==> src/rtl/rf_write_arbiter.sv <==
// ---------------------------------------------------------------------------
// rf_write_arbiter
//
// This block shares the register file's single write port between two
// requesters:
//   * WB  : the in-order writeback stage. It has fixed priority and is never
//           queued.
//   * MDU : the long-latency multiply/divide unit. Its results go into a
//           small FIFO and drain whenever WB leaves the port idle.
//
// The block also does two other jobs:
//   * It keeps a per-register pending-write scoreboard (busy_vec) for the
//     hazard unit. A bit is set when an MDU op is issued to a register and
//     cleared when that register's result leaves the FIFO.
//   * It raises pipe_stall when queued MDU results are at risk of starving.
//     That happens when the FIFO is full, or when the head entry has waited
//     STARVE_LIMIT cycles.
//
// Parameters
//   ADDR_SIZE    : register address width (2**ADDR_SIZE registers)
//   WORD         : data width
//   QDEPTH       : MDU result FIFO depth (power of 2, >= 2)
//   STARVE_LIMIT : cycles a FIFO head may wait before a stall is requested
//
// Ports
//   clk, rst                          : clock; synchronous active-high reset
//   wb_we, wb_addr, wb_data           : WB write request
//   mdu_valid, mdu_addr, mdu_data     : MDU result offered to the FIFO
//   mdu_ready                         : FIFO can accept an MDU result
//   iss_valid, iss_addr               : MDU op issued this cycle (sets busy)
//   busy_vec                          : per-register pending MDU write bits
//   pipe_stall                        : registered request to hold WB
//   rf_regwrite, rf_write_addr,
//   rf_write_data                     : registered register-file write port
//
// Optional build macro
//   RF_ARB_TRACE_EN : when defined, every committed write (and every dropped
//                     r0 MDU entry) prints one trace line. No trace code is
//                     compiled when the macro is undefined.
//
// Register 0 is not hard-wired in the register file, so this block never
// writes it:
//   * WB requests to r0 are not granted.
//   * MDU entries for r0 are popped but not written.
//   * Issues to r0 are ignored.
// ---------------------------------------------------------------------------
module rf_write_arbiter #(
  parameter int unsigned ADDR_SIZE    = 5,
  parameter int unsigned WORD         = 32,
  parameter int unsigned QDEPTH       = 2,
  parameter int unsigned STARVE_LIMIT = 3
) (
  input  logic                    clk,
  input  logic                    rst,
  input  logic                    wb_we,
  input  logic [ADDR_SIZE-1:0]    wb_addr,
  input  logic [WORD-1:0]         wb_data,
  input  logic                    mdu_valid,
  output logic                    mdu_ready,
  input  logic [ADDR_SIZE-1:0]    mdu_addr,
  input  logic [WORD-1:0]         mdu_data,
  input  logic                    iss_valid,
  input  logic [ADDR_SIZE-1:0]    iss_addr,
  output logic [2**ADDR_SIZE-1:0] busy_vec,
  output logic                    pipe_stall,
  output logic                    rf_regwrite,
  output logic [ADDR_SIZE-1:0]    rf_write_addr,
  output logic [WORD-1:0]         rf_write_data
);

  localparam int unsigned NREG = 2**ADDR_SIZE;
  localparam int unsigned PW   = $clog2(QDEPTH);
  // The count must be able to hold QDEPTH itself, so it needs one extra bit
  // beyond the pointer width.
  localparam int unsigned CW   = PW + 1;
  localparam int unsigned AW   = $clog2(STARVE_LIMIT + 1);

  localparam logic [CW-1:0] FULL_CNT  = CW'(QDEPTH);
  localparam logic [AW-1:0] AGE_LIMIT = AW'(STARVE_LIMIT);

  // -------------------------------------------------------------------------
  // State
  // -------------------------------------------------------------------------

  // FIFO storage: data-only, no reset needed.
  logic [ADDR_SIZE-1:0] fifo_addr_q [QDEPTH];
  logic [WORD-1:0]      fifo_data_q [QDEPTH];

  // Control state: reset.
  logic [PW-1:0]        wr_ptr_q,        wr_ptr_d;
  logic [PW-1:0]        rd_ptr_q,        rd_ptr_d;
  logic [CW-1:0]        count_q,         count_d;
  logic [AW-1:0]        age_q,           age_d;
  logic                 pipe_stall_q,    pipe_stall_d;
  logic [NREG-1:0]      busy_q,          busy_d;
  logic                 rf_regwrite_q,   rf_regwrite_d;
  logic [ADDR_SIZE-1:0] rf_write_addr_q, rf_write_addr_d;
  logic [WORD-1:0]      rf_write_data_q, rf_write_data_d;

  // -------------------------------------------------------------------------
  // Combinational handshake and arbitration
  // -------------------------------------------------------------------------
  logic                 fifo_empty;
  logic                 fifo_full;
  logic                 push;
  logic                 pop;
  logic                 grant_wb;
  logic [ADDR_SIZE-1:0] head_addr;
  logic [WORD-1:0]      head_data;
  logic                 head_is_r0;

  assign fifo_empty = (count_q == '0);
  assign fifo_full  = (count_q == FULL_CNT);

  // mdu_ready looks at the registered count only. It never depends on this
  // cycle's pop, so there is no combinational path from wb_we to mdu_ready.
  assign mdu_ready  = !rst && !fifo_full;
  assign push       = mdu_valid && mdu_ready;

  assign head_addr  = fifo_addr_q[rd_ptr_q];
  assign head_data  = fifo_data_q[rd_ptr_q];
  assign head_is_r0 = (head_addr == '0);

  // WB wins whenever it targets a real register. This holds even while
  // pipe_stall is up: the hazard unit is responsible for honouring the stall.
  assign grant_wb   = wb_we && (wb_addr != '0);

  // An r0 head is still popped. It just produces no write.
  assign pop        = !grant_wb && !fifo_empty;

  // -------------------------------------------------------------------------
  // Next-state logic
  // -------------------------------------------------------------------------
  always_comb begin
    wr_ptr_d = wr_ptr_q;
    rd_ptr_d = rd_ptr_q;
    count_d  = count_q;

    // Pointers wrap naturally because QDEPTH is a power of two.
    if (push) begin
      wr_ptr_d = wr_ptr_q + PW'(1);
    end
    if (pop) begin
      rd_ptr_d = rd_ptr_q + PW'(1);
    end

    // A simultaneous push and pop leaves the count unchanged.
    unique case ({push, pop})
      2'b10:   count_d = count_q + CW'(1);
      2'b01:   count_d = count_q - CW'(1);
      default: count_d = count_q;
    endcase
  end

  // Age of the current head entry. It only grows while the head sits
  // unserved, and it saturates so the starvation condition stays asserted.
  always_comb begin
    age_d = age_q;
    if (fifo_empty || pop) begin
      age_d = '0;
    end else if (age_q != AGE_LIMIT) begin
      age_d = age_q + AW'(1);
    end
  end

  // The stall decision uses the registered count and age, so pipe_stall
  // follows the triggering condition by exactly one cycle.
  always_comb begin
    pipe_stall_d = fifo_full || (age_q == AGE_LIMIT);
  end

  // Scoreboard update: clear first, then set, so that an issue in the same
  // cycle as the matching pop leaves the bit set.
  always_comb begin
    busy_d = busy_q;
    if (pop) begin
      busy_d[head_addr] = 1'b0;
    end
    if (iss_valid) begin
      busy_d[iss_addr] = 1'b1;
    end
    busy_d[0] = 1'b0;
  end

  // Write port: the address and data hold their last values while idle.
  always_comb begin
    rf_regwrite_d   = 1'b0;
    rf_write_addr_d = rf_write_addr_q;
    rf_write_data_d = rf_write_data_q;
    if (grant_wb) begin
      rf_regwrite_d   = 1'b1;
      rf_write_addr_d = wb_addr;
      rf_write_data_d = wb_data;
    end else if (pop && !head_is_r0) begin
      rf_regwrite_d   = 1'b1;
      rf_write_addr_d = head_addr;
      rf_write_data_d = head_data;
    end
  end

  // -------------------------------------------------------------------------
  // Registers
  // -------------------------------------------------------------------------

  // FIFO storage write (data only, no reset).
  always_ff @(posedge clk) begin
    if (push) begin
      fifo_addr_q[wr_ptr_q] <= mdu_addr;
      fifo_data_q[wr_ptr_q] <= mdu_data;
    end
  end

  // Control and output registers. Clearing count and pointers on reset
  // discards any queued entries without writing them.
  always_ff @(posedge clk) begin
    if (rst) begin
      wr_ptr_q        <= '0;
      rd_ptr_q        <= '0;
      count_q         <= '0;
      age_q           <= '0;
      pipe_stall_q    <= 1'b0;
      busy_q          <= '0;
      rf_regwrite_q   <= 1'b0;
      rf_write_addr_q <= '0;
      rf_write_data_q <= '0;
    end else begin
      wr_ptr_q        <= wr_ptr_d;
      rd_ptr_q        <= rd_ptr_d;
      count_q         <= count_d;
      age_q           <= age_d;
      pipe_stall_q    <= pipe_stall_d;
      busy_q          <= busy_d;
      rf_regwrite_q   <= rf_regwrite_d;
      rf_write_addr_q <= rf_write_addr_d;
      rf_write_data_q <= rf_write_data_d;
    end
  end

  // -------------------------------------------------------------------------
  // Outputs
  // -------------------------------------------------------------------------
  assign busy_vec      = busy_q;
  assign pipe_stall    = pipe_stall_q;
  assign rf_regwrite   = rf_regwrite_q;
  assign rf_write_addr = rf_write_addr_q;
  assign rf_write_data = rf_write_data_q;

  // -------------------------------------------------------------------------
  // Optional trace
  // -------------------------------------------------------------------------
`ifdef RF_ARB_TRACE_EN
  // The decision made in this cycle is the value rf_* will hold after this
  // edge, so the trace line matches the post-update write port.
  always @(posedge clk) begin
    if (!rst) begin
      if (grant_wb) begin
        $display("%0t rf_write_arbiter: WB  r%0d = 0x%h", $time, wb_addr, wb_data);
      end else if (pop) begin
        if (head_is_r0) begin
          $display("%0t rf_write_arbiter: MDU r0 dropped", $time);
        end else begin
          $display("%0t rf_write_arbiter: MDU r%0d = 0x%h", $time, head_addr, head_data);
        end
      end
    end
  end
`endif

endmodule

==> config.mk <==
export PLATFORM = asap7
export DESIGN_NAME = rf_write_arbiter
export DESIGN_NICKNAME = d
export VERILOG_FILES = /design/src/rtl/rf_write_arbiter.sv
export SDC_FILE = /design/constraint.sdc
export NUM_CORES = 1
export LEC_CHECK = 0
export BUFFER_PORTS_ARGS = -buffer_cell BUFx2_ASAP7_75t_R
export CAP_MARGIN = 5
export CORE_MARGIN = 1
export CORE_UTILIZATION = 45
export CORNER = BC
export CTS_CLUSTER_DIAMETER = 25
export DETAILED_ROUTE_END_ITERATION = 10
export PLACE_DENSITY = 0.74
export SLEW_MARGIN = 25
export SYNTH_ARGS = -nofsm -noshare
export SYNTH_HDL_FRONTEND = slang
export SYNTH_SLANG_ARGS = --single-unit
==> constraint.sdc <==
# times in ps, capacitances in fF
create_clock -name clk -period 250 [get_ports clk]
set_input_delay 25 -clock clk [delete_from_list [all_inputs] [get_ports clk]]
set_output_delay 25 -clock clk [all_outputs]
set_load 1 [all_outputs]
==> results.md, run 1 <==
* DR iter-0 viols at 132
* Setup_tns at 0 ps
* Fmax at 4284 MHz
* Sequential share of power at 42.2%
* Cell Int Power at 2.177 mW
* Antenna Nets Post-Route at 0
* Buf+Inv Stages, Crit Path at 3
* Routed WL at 2244 microns
* Slowest library cell on the worst path: DFFHQNx1
* Yosys Warn Count at 1
* Largest cells by area after synthesis: DFFHQNx1 (44%), AO21x1 (13%), NOR2x1 (7.2%)
* Status: finished clean
* Vias per inst at 6.550
* Die X at 16.88 microns
* CP most frequent cell: AOI211x1
* HPWL after DPL at 1470 microns
* Core Area at 216.5 sq um
* FP Rows at 54
* Drt first pass iters at 4
* Share of post-route cells with drive strength above 1 at 39.19%
* Flop-to-flop setup slack at 17 ps
* Crit path kind: flop to flop
* Synth Register Bits at 151
* Skew-Pair Late Insertion Delay at 61 ps
* Reg2reg path depth at 7
* CTS resizes at 0
* Cells after synthesis at 788
* GR Overflow Total at 0
* Final nets at 1186
* # DRC at 0
* Vias at 8011
* Final count of negative-setup-slack endpoints at 0
* Measured slew at the worst slew-check pin at 182.5 ps
* Worst setup SP type: flop
* Syn Area/Cell at 0.1265 sq um
* Sw Ratio at 27.60%
* Gr usage total at 9.620%
* Register area at 44.03 sq um
* Reg2reg end: rf_write_data[30]
* Number of port buffers at 154
* DR WL/cell at 1.835 microns
* Initial Utilization at 46.03%
* CTS Sinks at 151
* Net Switching at 0.8300 mW
* Sequential-to-total area share from yosys stat at 44.18%
* Root buf cell: BUFx4
* Maximum fanout along the worst path at 28
* Worst Hold Launch: wb_data[23]
* Die ar. at 285.0 sq um
* H-tree levels at 4
* WP data arrival at 280 ps
* Final hold violations at 0
* Final max-slew violation count at 0
* Design Area, Final at 131.9 sq um
* GPL Wtd Cong at 0.5539
* Largest net degree at the start of global routing at 77
* # IOs at 156
* P&R area growth vs syn at 32.37%
* Placed Area at 111.7 sq um
* Clock Power Share at 34.7%
* Worst vdd ir at 0.008074 V
* Yosys top cell by area: DFFHQNx1
* Syn nets at 872
* Cell family with most CP delay: compound AO/OA/AOI/OAI gates
* RSZ-0062 raised after global routing: no
* Filler cells at 1039
* Slew headroom at 42.97%
* CTS tree: built
* Final worst-path cycle share at 93.37%
* CP Capture Type: flop
* Crit path cell chain: INVx2 -> AO21x1 -> AOI211x1 -> BUFx3 -> AO32x1 -> BUFx2 -> AOI211x1
* Worst min path class: input pin to flop
* Worst hold endpoint: rf_write_data[23]
* Multi-input gate area at 46.00 sq um
* Hold Crit Depth at 5
* Clock transition at path regs at 14 ps
* Ant. Diodes at 0
* Vias in the first global route at 7697
* Power per cell area at 22790 nW/um^2
* Post-synthesis cell type count at 24
* Die height at 16.88 microns
* Worst path max stage delay at 48 ps
* Max Cap Viol at 0
* Synth top area share at 44.18%
* Synth Cell Area at 99.67 sq um
* Clock Path Buffers at 2
* WP data required at 297 ps
* Leakage at 75.41 nW
* Combinational share of power at 23.2%
* Period minus WS final at 233.4 ps
* Num CTS Buffers at 17
* Clock skew at 3.211 ps
* First-pass GRT wire length at 3598 microns
-- per-stage QoR --
step	hold WS (ps)	utilization (%)	cells	power (mW)	worst slack [ps]
after floorplan	28.58	-	788	1.785	50.04
after global placement	37.18	51.57	1010	1.895	37.17
after detailed placement	36.33	51.57	1010	1.899	34.18
after CTS	0.01969	60.16	1200	3.001	17.59
after global routing	0.1077	60.94	1223	3.084	8.514
final	1.837	60.94	1223	3.007	16.58
-- cells by family after synthesis --
logic type	Yosys count	synth area share, %
buf+inv	178	9.655
xor+xnor	1	0.1609
other cells	1	0.04389
flops	151	44.18
compound gates	267	29.02
simple gates	190	16.94
-- repair_timing --
action,CTS,global route
endpoints found under the hold margin,116,30
endpoints found under the setup margin,0,0
hold buffers,158,23
setup buffers,0,0
-- registers in the layout, summed over array words and instances, names as in the netlist, named ones only --
| signal | cells |
|---|---|
| fifo_data_q | 64 |
| rf_write_data | 32 |
| busy_vec | 31 |
| fifo_addr_q | 10 |
| rf_write_addr | 5 |
| age_q | 2 |
| count_q | 2 |
| pipe_stall | 1 |
| rd_ptr_q | 1 |
| rf_regwrite | 1 |
| wr_ptr_q | 1 |
-- worst max-delay path by stage --
| stage | start | end | slack (ps) | cells after the start |
|---|---|---|---|---|
| floorplan | fifo_addr_q[1][1] | rf_write_addr[1] | 50 | 7 |
| global placement | flop | rf_write_addr[0] | 37 | 6 |
| detailed placement | flop | rf_write_addr[0] | 34 | 6 |
| CTS | flop | rf_write_data[30] | 18 | 7 |
| global route | flop | rf_write_data[30] | 9 | 7 |
| finish | flop | rf_write_data[30] | 17 | 7 |
-- layer usage --
layer  wire length [microns]  vias to the layer above  GRT usage, %  share of wire (%)
M1                         -                     3246             -                  -
M2                       847                     4142         22.13                 38
M3                      1071                      537         18.62                 48
M4                       256                       86         3.808                 11
M5                        69                        0         2.586                3.1
M6                         0                        0             0                  0
M7                         0                        -             0                  0
-- layout by cell type, fill, tap and decap left out, types with 2 or more instances in the layout --
cell          count
OR4x1             3
CKINVDCx6p67      3
BUFx12            2
INVx3             2
DFFHQNx1        151
BUFx6f            7
AO221x1           5
AOI21x1          43
NOR2x1           82
AND3x2            2
INVx5             3
BUFx24            3
AOI211x1         34
AND5x1            2
AND4x1            5
BUFx2           335
BUFx3            10
AO32x1           33
AND2x2           43
OA21x2            4
NAND2x1          33
AO21x1          147
OR3x1             3
BUFx10           16
AND3x1           15
INVx1           120
-- synth_stat cells --
| library cell | number |
|---|---|
| OA21x2 | 4 |
| OA211x2 | 1 |
| AO21x1 | 147 |
| OR4x1 | 3 |
| AOI21x1 | 43 |
| NOR2x1 | 82 |
| AND5x1 | 2 |
| DFFHQNx1 | 151 |
| AND2x2 | 43 |
| NAND2x1 | 33 |
| OR5x1 | 1 |
| AO221x1 | 5 |
| INVx1 | 120 |
| BUFx2 | 46 |
| INVx2 | 1 |
| AO32x1 | 33 |
| AOI211x1 | 34 |
| AND3x1 | 17 |
| TIELOx1 | 1 |
| OR3x1 | 3 |
| AND2x4 | 1 |
| XNOR2x2 | 1 |
| BUFx3 | 11 |
| AND4x1 | 5 |
-- worst register-to-register path, stage delays in order, from the launching register on --
cell and delay [ps]:
DFFHQNx1 48, INVx2 24, AO21x1 34, AOI211x1 24, BUFx3 29, AO32x1 36, BUFx2 14, AOI211x1 10
-- cell type report --
class | instances | area share [%]
tie cells | 1 | 0.03315
clock buffers | 22 | 3.901
repair buffers | 352 | 19.95
inverters | 121 | 4.023
multi-input cells | 458 | 34.87
flip-flops and latches | 151 | 33.37
well taps | 108 | 2.387
clock inverters | 10 | 1.470
-- power groups by stage --
stage          Sequential, mW  Combinational [mW]  Clock (mW)
4_1_cts                  1.27               0.685        1.05
5_1_grt                  1.28               0.730        1.08
3_5_place_dp             1.29               0.605           0
2_1_floorplan            1.28               0.504           0
3_3_place_gp             1.29               0.602           0
6_report                 1.27               0.697        1.04
(Power assumes the default switching activity.)
==> inputs of run 2 (changes only) <==
BUFFER_PORTS_ARGS = -buffer_cell BUFx3_ASAP7_75t_R   (was -buffer_cell BUFx2_ASAP7_75t_R)
CTS_BUF_LIST = BUFx2_ASAP7_75t_R   (was not set)
GPL_ROUTABILITY_DRIVEN = 0   (was not set)
==> run 2 against run 1 <==
  * Combinational power is 9.8% higher
  * Final area is 2.2% higher
  * Clock skew is 1.9 ps higher
==> results.md, run 2 (synthesized netlist as in run 1, its figures left out) <==
* Status: finished clean
* Final max-slew violation count at 0
* Design Area, Final at 134.9 sq um
* Number of port buffers at 154
* Crit path cell chain: INVx2 -> BUFx6f -> AO21x1 -> NOR2x1 -> AO21x1 -> AOI21x1 -> BUFx2
* Share of post-route cells with drive strength above 1 at 41.80%
* Final nets at 1236
* Final hold violations at 0
* DR WL/cell at 1.851 microns
* Clock skew at 5.104 ps
* Num CTS Buffers at 17
* CTS resizes at 0
* Final worst-path cycle share at 88.45%
* Routed wire length on M4 at 265 microns
* CP Capture Type: flop
* RSZ-0062 raised after global routing: no
* Post-CTS setup repair buffer count at 0
* Die height at 16.88 microns
* Clock Power Share at 21.6%
* Fmax at 4522 MHz
* Vias in the first global route at 7874
* Net Switching at 0.8338 mW
* Largest net degree at the start of global routing at 77
* Final non-filler cell total at 1273
* Worst vdd ir at 0.006435 V
* CP most frequent cell: AO21x1
* Worst Hold Launch: rst
* Flop-to-flop setup slack at 29 ps
* WP data required at 304 ps
* Die X at 16.88 microns
* Maximum fanout along the worst path at 35
* FP Rows at 54
* Leakage at 77.60 nW
* Worst min path class: input pin to flop
* Cell Int Power at 1.752 mW
* H-tree levels at 4
* Power per cell area at 19170 nW/um^2
* Worst hold endpoint: wr_ptr_q
* CTS tree: built
* Vias at 8269
* Die ar. at 285.0 sq um
* HPWL after DPL at 1479 microns
* P&R area growth vs syn at 35.34%
* Core Area at 216.5 sq um
* Clock Path Buffers at 2
* First-pass GRT wire length at 3695 microns
* Final count of negative-setup-slack endpoints at 0
* Reg2reg path depth at 7
* Antenna Nets Post-Route at 0
* Commonest non-fill, non-tap cell in the layout: BUFx2
* Wire length on M2 at 880 microns
* Most frequent cells in the layout: BUFx2 (247), BUFx3 (165), DFFHQNx1 (151)
* Root buf cell: BUFx2
* Sequential share of power at 48.8%
* Worst path max stage delay at 52 ps
* Setup_tns at 0 ps
* Skew-Pair Late Insertion Delay at 61 ps
* Routed WL at 2356 microns
* CTS Sinks at 151
* Sw Ratio at 32.25%
* Combinational share of power at 29.6%
* Gr usage total at 9.920%
* # DRC at 0
* Slew headroom at 36.67%
* Vias per inst at 6.496
* Ant. Diodes at 0
* Worst setup SP type: flop
* Length of routed M3 wiring at 1130 microns
* Biggest register: fifo_data_q
* Period minus WS final at 221.1 ps
* Max Cap Viol at 0
* Initial Utilization at 46.03%
* Max FFs per register at 64
* Placed Area at 114.0 sq um
* Crit path kind: flop to flop
* Slowest library cell on the worst path: DFFHQNx1
* Hold Crit Depth at 5
* GR Overflow Total at 0
* Reg2reg end: busy_vec[1]
* DR iter-0 viols at 168
* WP data arrival at 275 ps
* Measured slew at the worst slew-check pin at 202.7 ps
* Clock transition at path regs at 35 ps
* Drt first pass iters at 4
* # IOs at 156
* Placed cells at 1011
## run 2: critical path: cells and delay by family, from the launching register on
| family | cells | cell delay, ps |
|---|---|---|
| flip-flops | 1 | 52 |
| AND/OR/NAND/NOR | 1 | 26 |
| buffers and inverters | 3 | 67 |
| AO/OA/AOI/OAI | 3 | 61 |
## run 2: worst max path at each step
stage | startpoint | endpoint | slack, ps | cells after the start
after floorplan | fifo_addr_q[1][1] | rf_write_addr[1] | 50 | 7
after global placement | flop | rf_write_data[2] | 42 | 6
after detailed placement | flop | rf_write_data[5] | 41 | 6
after CTS | flop | busy_vec[1] | 31 | 7
after global routing | flop | busy_vec[1] | 20 | 7
final | flop | busy_vec[1] | 29 | 7
## run 2: power groups by stage
stage / sequential [mW] / combinational, mW / clock (mW)
6_report: 1.26 / 0.765 / 0.558
5_1_grt: 1.27 / 0.799 / 0.590
4_1_cts: 1.26 / 0.750 / 0.561
3_5_place_dp: 1.29 / 0.627 / 0
3_3_place_gp: 1.29 / 0.624 / 0
2_1_floorplan: 1.28 / 0.504 / 0
## run 2: area by class of cell
type                       count  area, sq um
fill                        1039        81.62
multi-input combinational    458        46.00
sequential                   151        44.03
timing repair buffer         402        32.22
inverter                     121        5.307
tap                          108        3.149
clock inverter                15        2.901
clock buffer                  17        1.239
tie                            1      0.04374
## run 2: timing repair
action | CTS | global route
endpoints found under the setup margin | 0 | 0
hold buffers | 209 | 21
hold endpoints to repair | 140 | 13
## run 2: routing by layer
| layer | vias up | share of wire, % | global-route usage, % |
|---|---|---|---|
| M1 | 3346 | - | - |
| M2 | 4281 | 37 | 22.38 |
| M3 | 549 | 48 | 19.99 |
| M4 | 93 | 11 | 3.312 |
| M5 | 0 | 3.4 | 2.715 |
| M6 | 0 | 0 | 0 |
| M7 | - | 0 | 0 |
## run 2: metrics by stage
step,power (mW),utilization [%],setup WS [ps],hold slack [ps]
after detailed placement,1.922,52.65,40.91,37.58
final,2.586,62.30,28.87,3.337
after CTS,2.573,61.60,31.04,-13.16
after floorplan,1.785,-,50.04,28.58
after global routing,2.660,62.30,19.75,0.3557
after global placement,1.919,52.65,42.23,38.08
==> inputs of run 3 (changes only) <==
clock period = 275 ps   (was 250 ps; I/O delays follow)
==> run 3 against run 2 <==
  * Core utilization fell by 2.6 points
  * Sequential power fell by 9%
  * Critical endpoint is now rf_write_data[9]
  * Combinational power fell by 15%
  * Sequential share of layout area rose by 1.4 points
  * Clock skew rose by 1.0 ps
  * Largest power group unchanged
  * First-iteration DRC count fell by 7.7%
  * Largest cell class unchanged
  * Clock power fell by 21%
==> results.md, run 3 (synthesized netlist as in run 1, its figures left out) <==
* Final nets at 1186
* CP Capture Type: flop
* Skew-Pair Late Insertion Delay at 61 ps
* Gr usage total at 9.440%
* # IOs at 156
* Biggest register: fifo_data_q
* Clock Path Buffers at 2
* Post-CTS setup repair buffer count at 0
* Period minus WS final at 270.0 ps
* RSZ-0062 raised after global routing: no
* # DRC at 0
* Final hold violations at 0
* Placement Setup Slack at 40.70 ps
* Reg2reg path depth at 7
* Largest net degree at the start of global routing at 77
* Wire length on M2 at 886 microns
* Num CTS Buffers at 17
* HPWL after DPL at 1455 microns
* Die X at 16.88 microns
* Slew headroom at 45.64%
* H-tree levels at 4
* Max FFs per register at 64
* Top layer in use: M5
* Final non-filler cell total at 1223
* Routed wire length on M4 at 236 microns
* Clock skew at 6.145 ps
* Length of routed M3 wiring at 1078 microns
* Measured slew at the worst slew-check pin at 173.9 ps
* Max Cap Viol at 0
* Drt first pass iters at 4
* Slowest library cell on the worst path: DFFHQNx1
* Final max-slew violation count at 0
* Design Area, Final at 129.4 sq um
* Final count of negative-setup-slack endpoints at 0
* Placed Area at 113.5 sq um
* Power per cell area at 17300 nW/um^2
* Final Util at 59.74%
* Initial Utilization at 46.03%
* Setup_tns at 0 ps
* First-pass GRT wire length at 3519 microns
* Clock Power Share at 19.6%
* DR WL/cell at 1.859 microns
* Placed cells at 1007
* Die height at 16.88 microns
* Ant. Diodes at 0
* Root buf cell: BUFx2
* Worst vdd ir at 0.004704 V
* Worst setup SP type: flop
* Hold Crit Depth at 5
* Net Switching at 0.6967 mW
* Vias per inst at 6.491
* CTS hold repair buffers at 152
* Vias in the first global route at 7535
* Clock transition at path regs at 31 ps
* Commonest non-fill, non-tap cell in the layout: BUFx2
* Final setup margin at 5.006 ps
* Combinational share of power at 29.1%
* Sw Ratio at 31.14%
* Vias at 7939
* Antenna Nets Post-Route at 0
* Number of port buffers at 154
* CTS Sinks at 151
* Die ar. at 285.0 sq um
* Sequential share of power at 51.3%
* Crit path kind: flop to flop
* FP Rows at 54
* Worst path max stage delay at 64 ps
* P&R area growth vs syn at 29.78%
* Routed WL at 2274 microns
* Share of post-route cells with drive strength above 1 at 39.19%
* Worst min path class: input pin to flop
* Cell Int Power at 1.541 mW
* Filler cells at 1082
* Maximum fanout along the worst path at 38
* WP data arrival at 324 ps
* Status: finished clean
* Most frequent cells in the layout: BUFx2 (203), BUFx3 (163), DFFHQNx1 (151)
* GR Overflow Total at 0
* Fmax at 3704 MHz
* CTS tree: built
* Leakage at 74.68 nW
* Core Area at 216.5 sq um
* DR iter-0 viols at 155
* Final worst-path cycle share at 98.18%
* CTS resizes at 0
* Crit path cell chain: INVx2 -> BUFx3 -> AO32x1 -> AO21x1 -> AND2x2 -> BUFx6f -> AOI211x1
* WP data required at 329 ps
==> run 3: per-layer routing <==
metal	up-vias	track usage, %
M7	-	0
M6	0	0
M5	0	2.486
M4	81	3.615
M3	479	18.44
M2	4133	21.67
M1	3246	-
==> run 3: metrics by stage <==
step	hold slack, ps	total power, mW
after floorplan	31.08	1.623
after global placement	38.04	1.741
after detailed placement	38.07	1.745
after CTS	0.07669	2.226
after global routing	0.4452	2.304
final	3.625	2.238
==> run 3: path summary, 6_finish.rpt <==
kind                            slack [ps]        startpoint                to
worst max-delay path                     5              flop  rf_write_data[9]
worst max register to register           5              flop  rf_write_data[9]
worst min-delay path                     4        wb_data[3]  rf_write_data[3]
worst min register to register          39  rf_write_addr[0]  rf_write_addr[0]
==> run 3: power groups by stage <==
stage	Sequential, mW	Clock [mW]	Combinational, mW
5_1_grt	1.16	0.464	0.682
3_5_place_dp	1.18	0	0.566
3_3_place_gp	1.18	0	0.562
2_1_floorplan	1.16	0	0.458
6_report	1.15	0.439	0.651
4_1_cts	1.15	0.441	0.637
==> run 3: worst max-delay path: cells and delay by family, from the launching register on <==
kind | cells | cell delay [ps]
DFF | 1 | 64
AOI/OAI and AO/OA | 3 | 79
buffers and inverters | 3 | 59
and+or+nand+nor | 1 | 15
==> run 3: area by class of cell <==
| class | count | area [sq um] | share of cell area [%] |
|---|---|---|---|
| Clock buffer | 19 | 1.385 | 1.071 |
| Inverter | 121 | 5.307 | 4.103 |
| Sequential cell | 151 | 44.03 | 34.04 |
| Timing Repair Buffer | 352 | 28.40 | 21.96 |
| Clock inverter | 13 | 1.035 | 0.8003 |
| Tap cell | 108 | 3.149 | 2.435 |
| Tie cell | 1 | 0.04374 | 0.03381 |
| Multi-Input combinational cell | 458 | 46.00 | 35.56 |
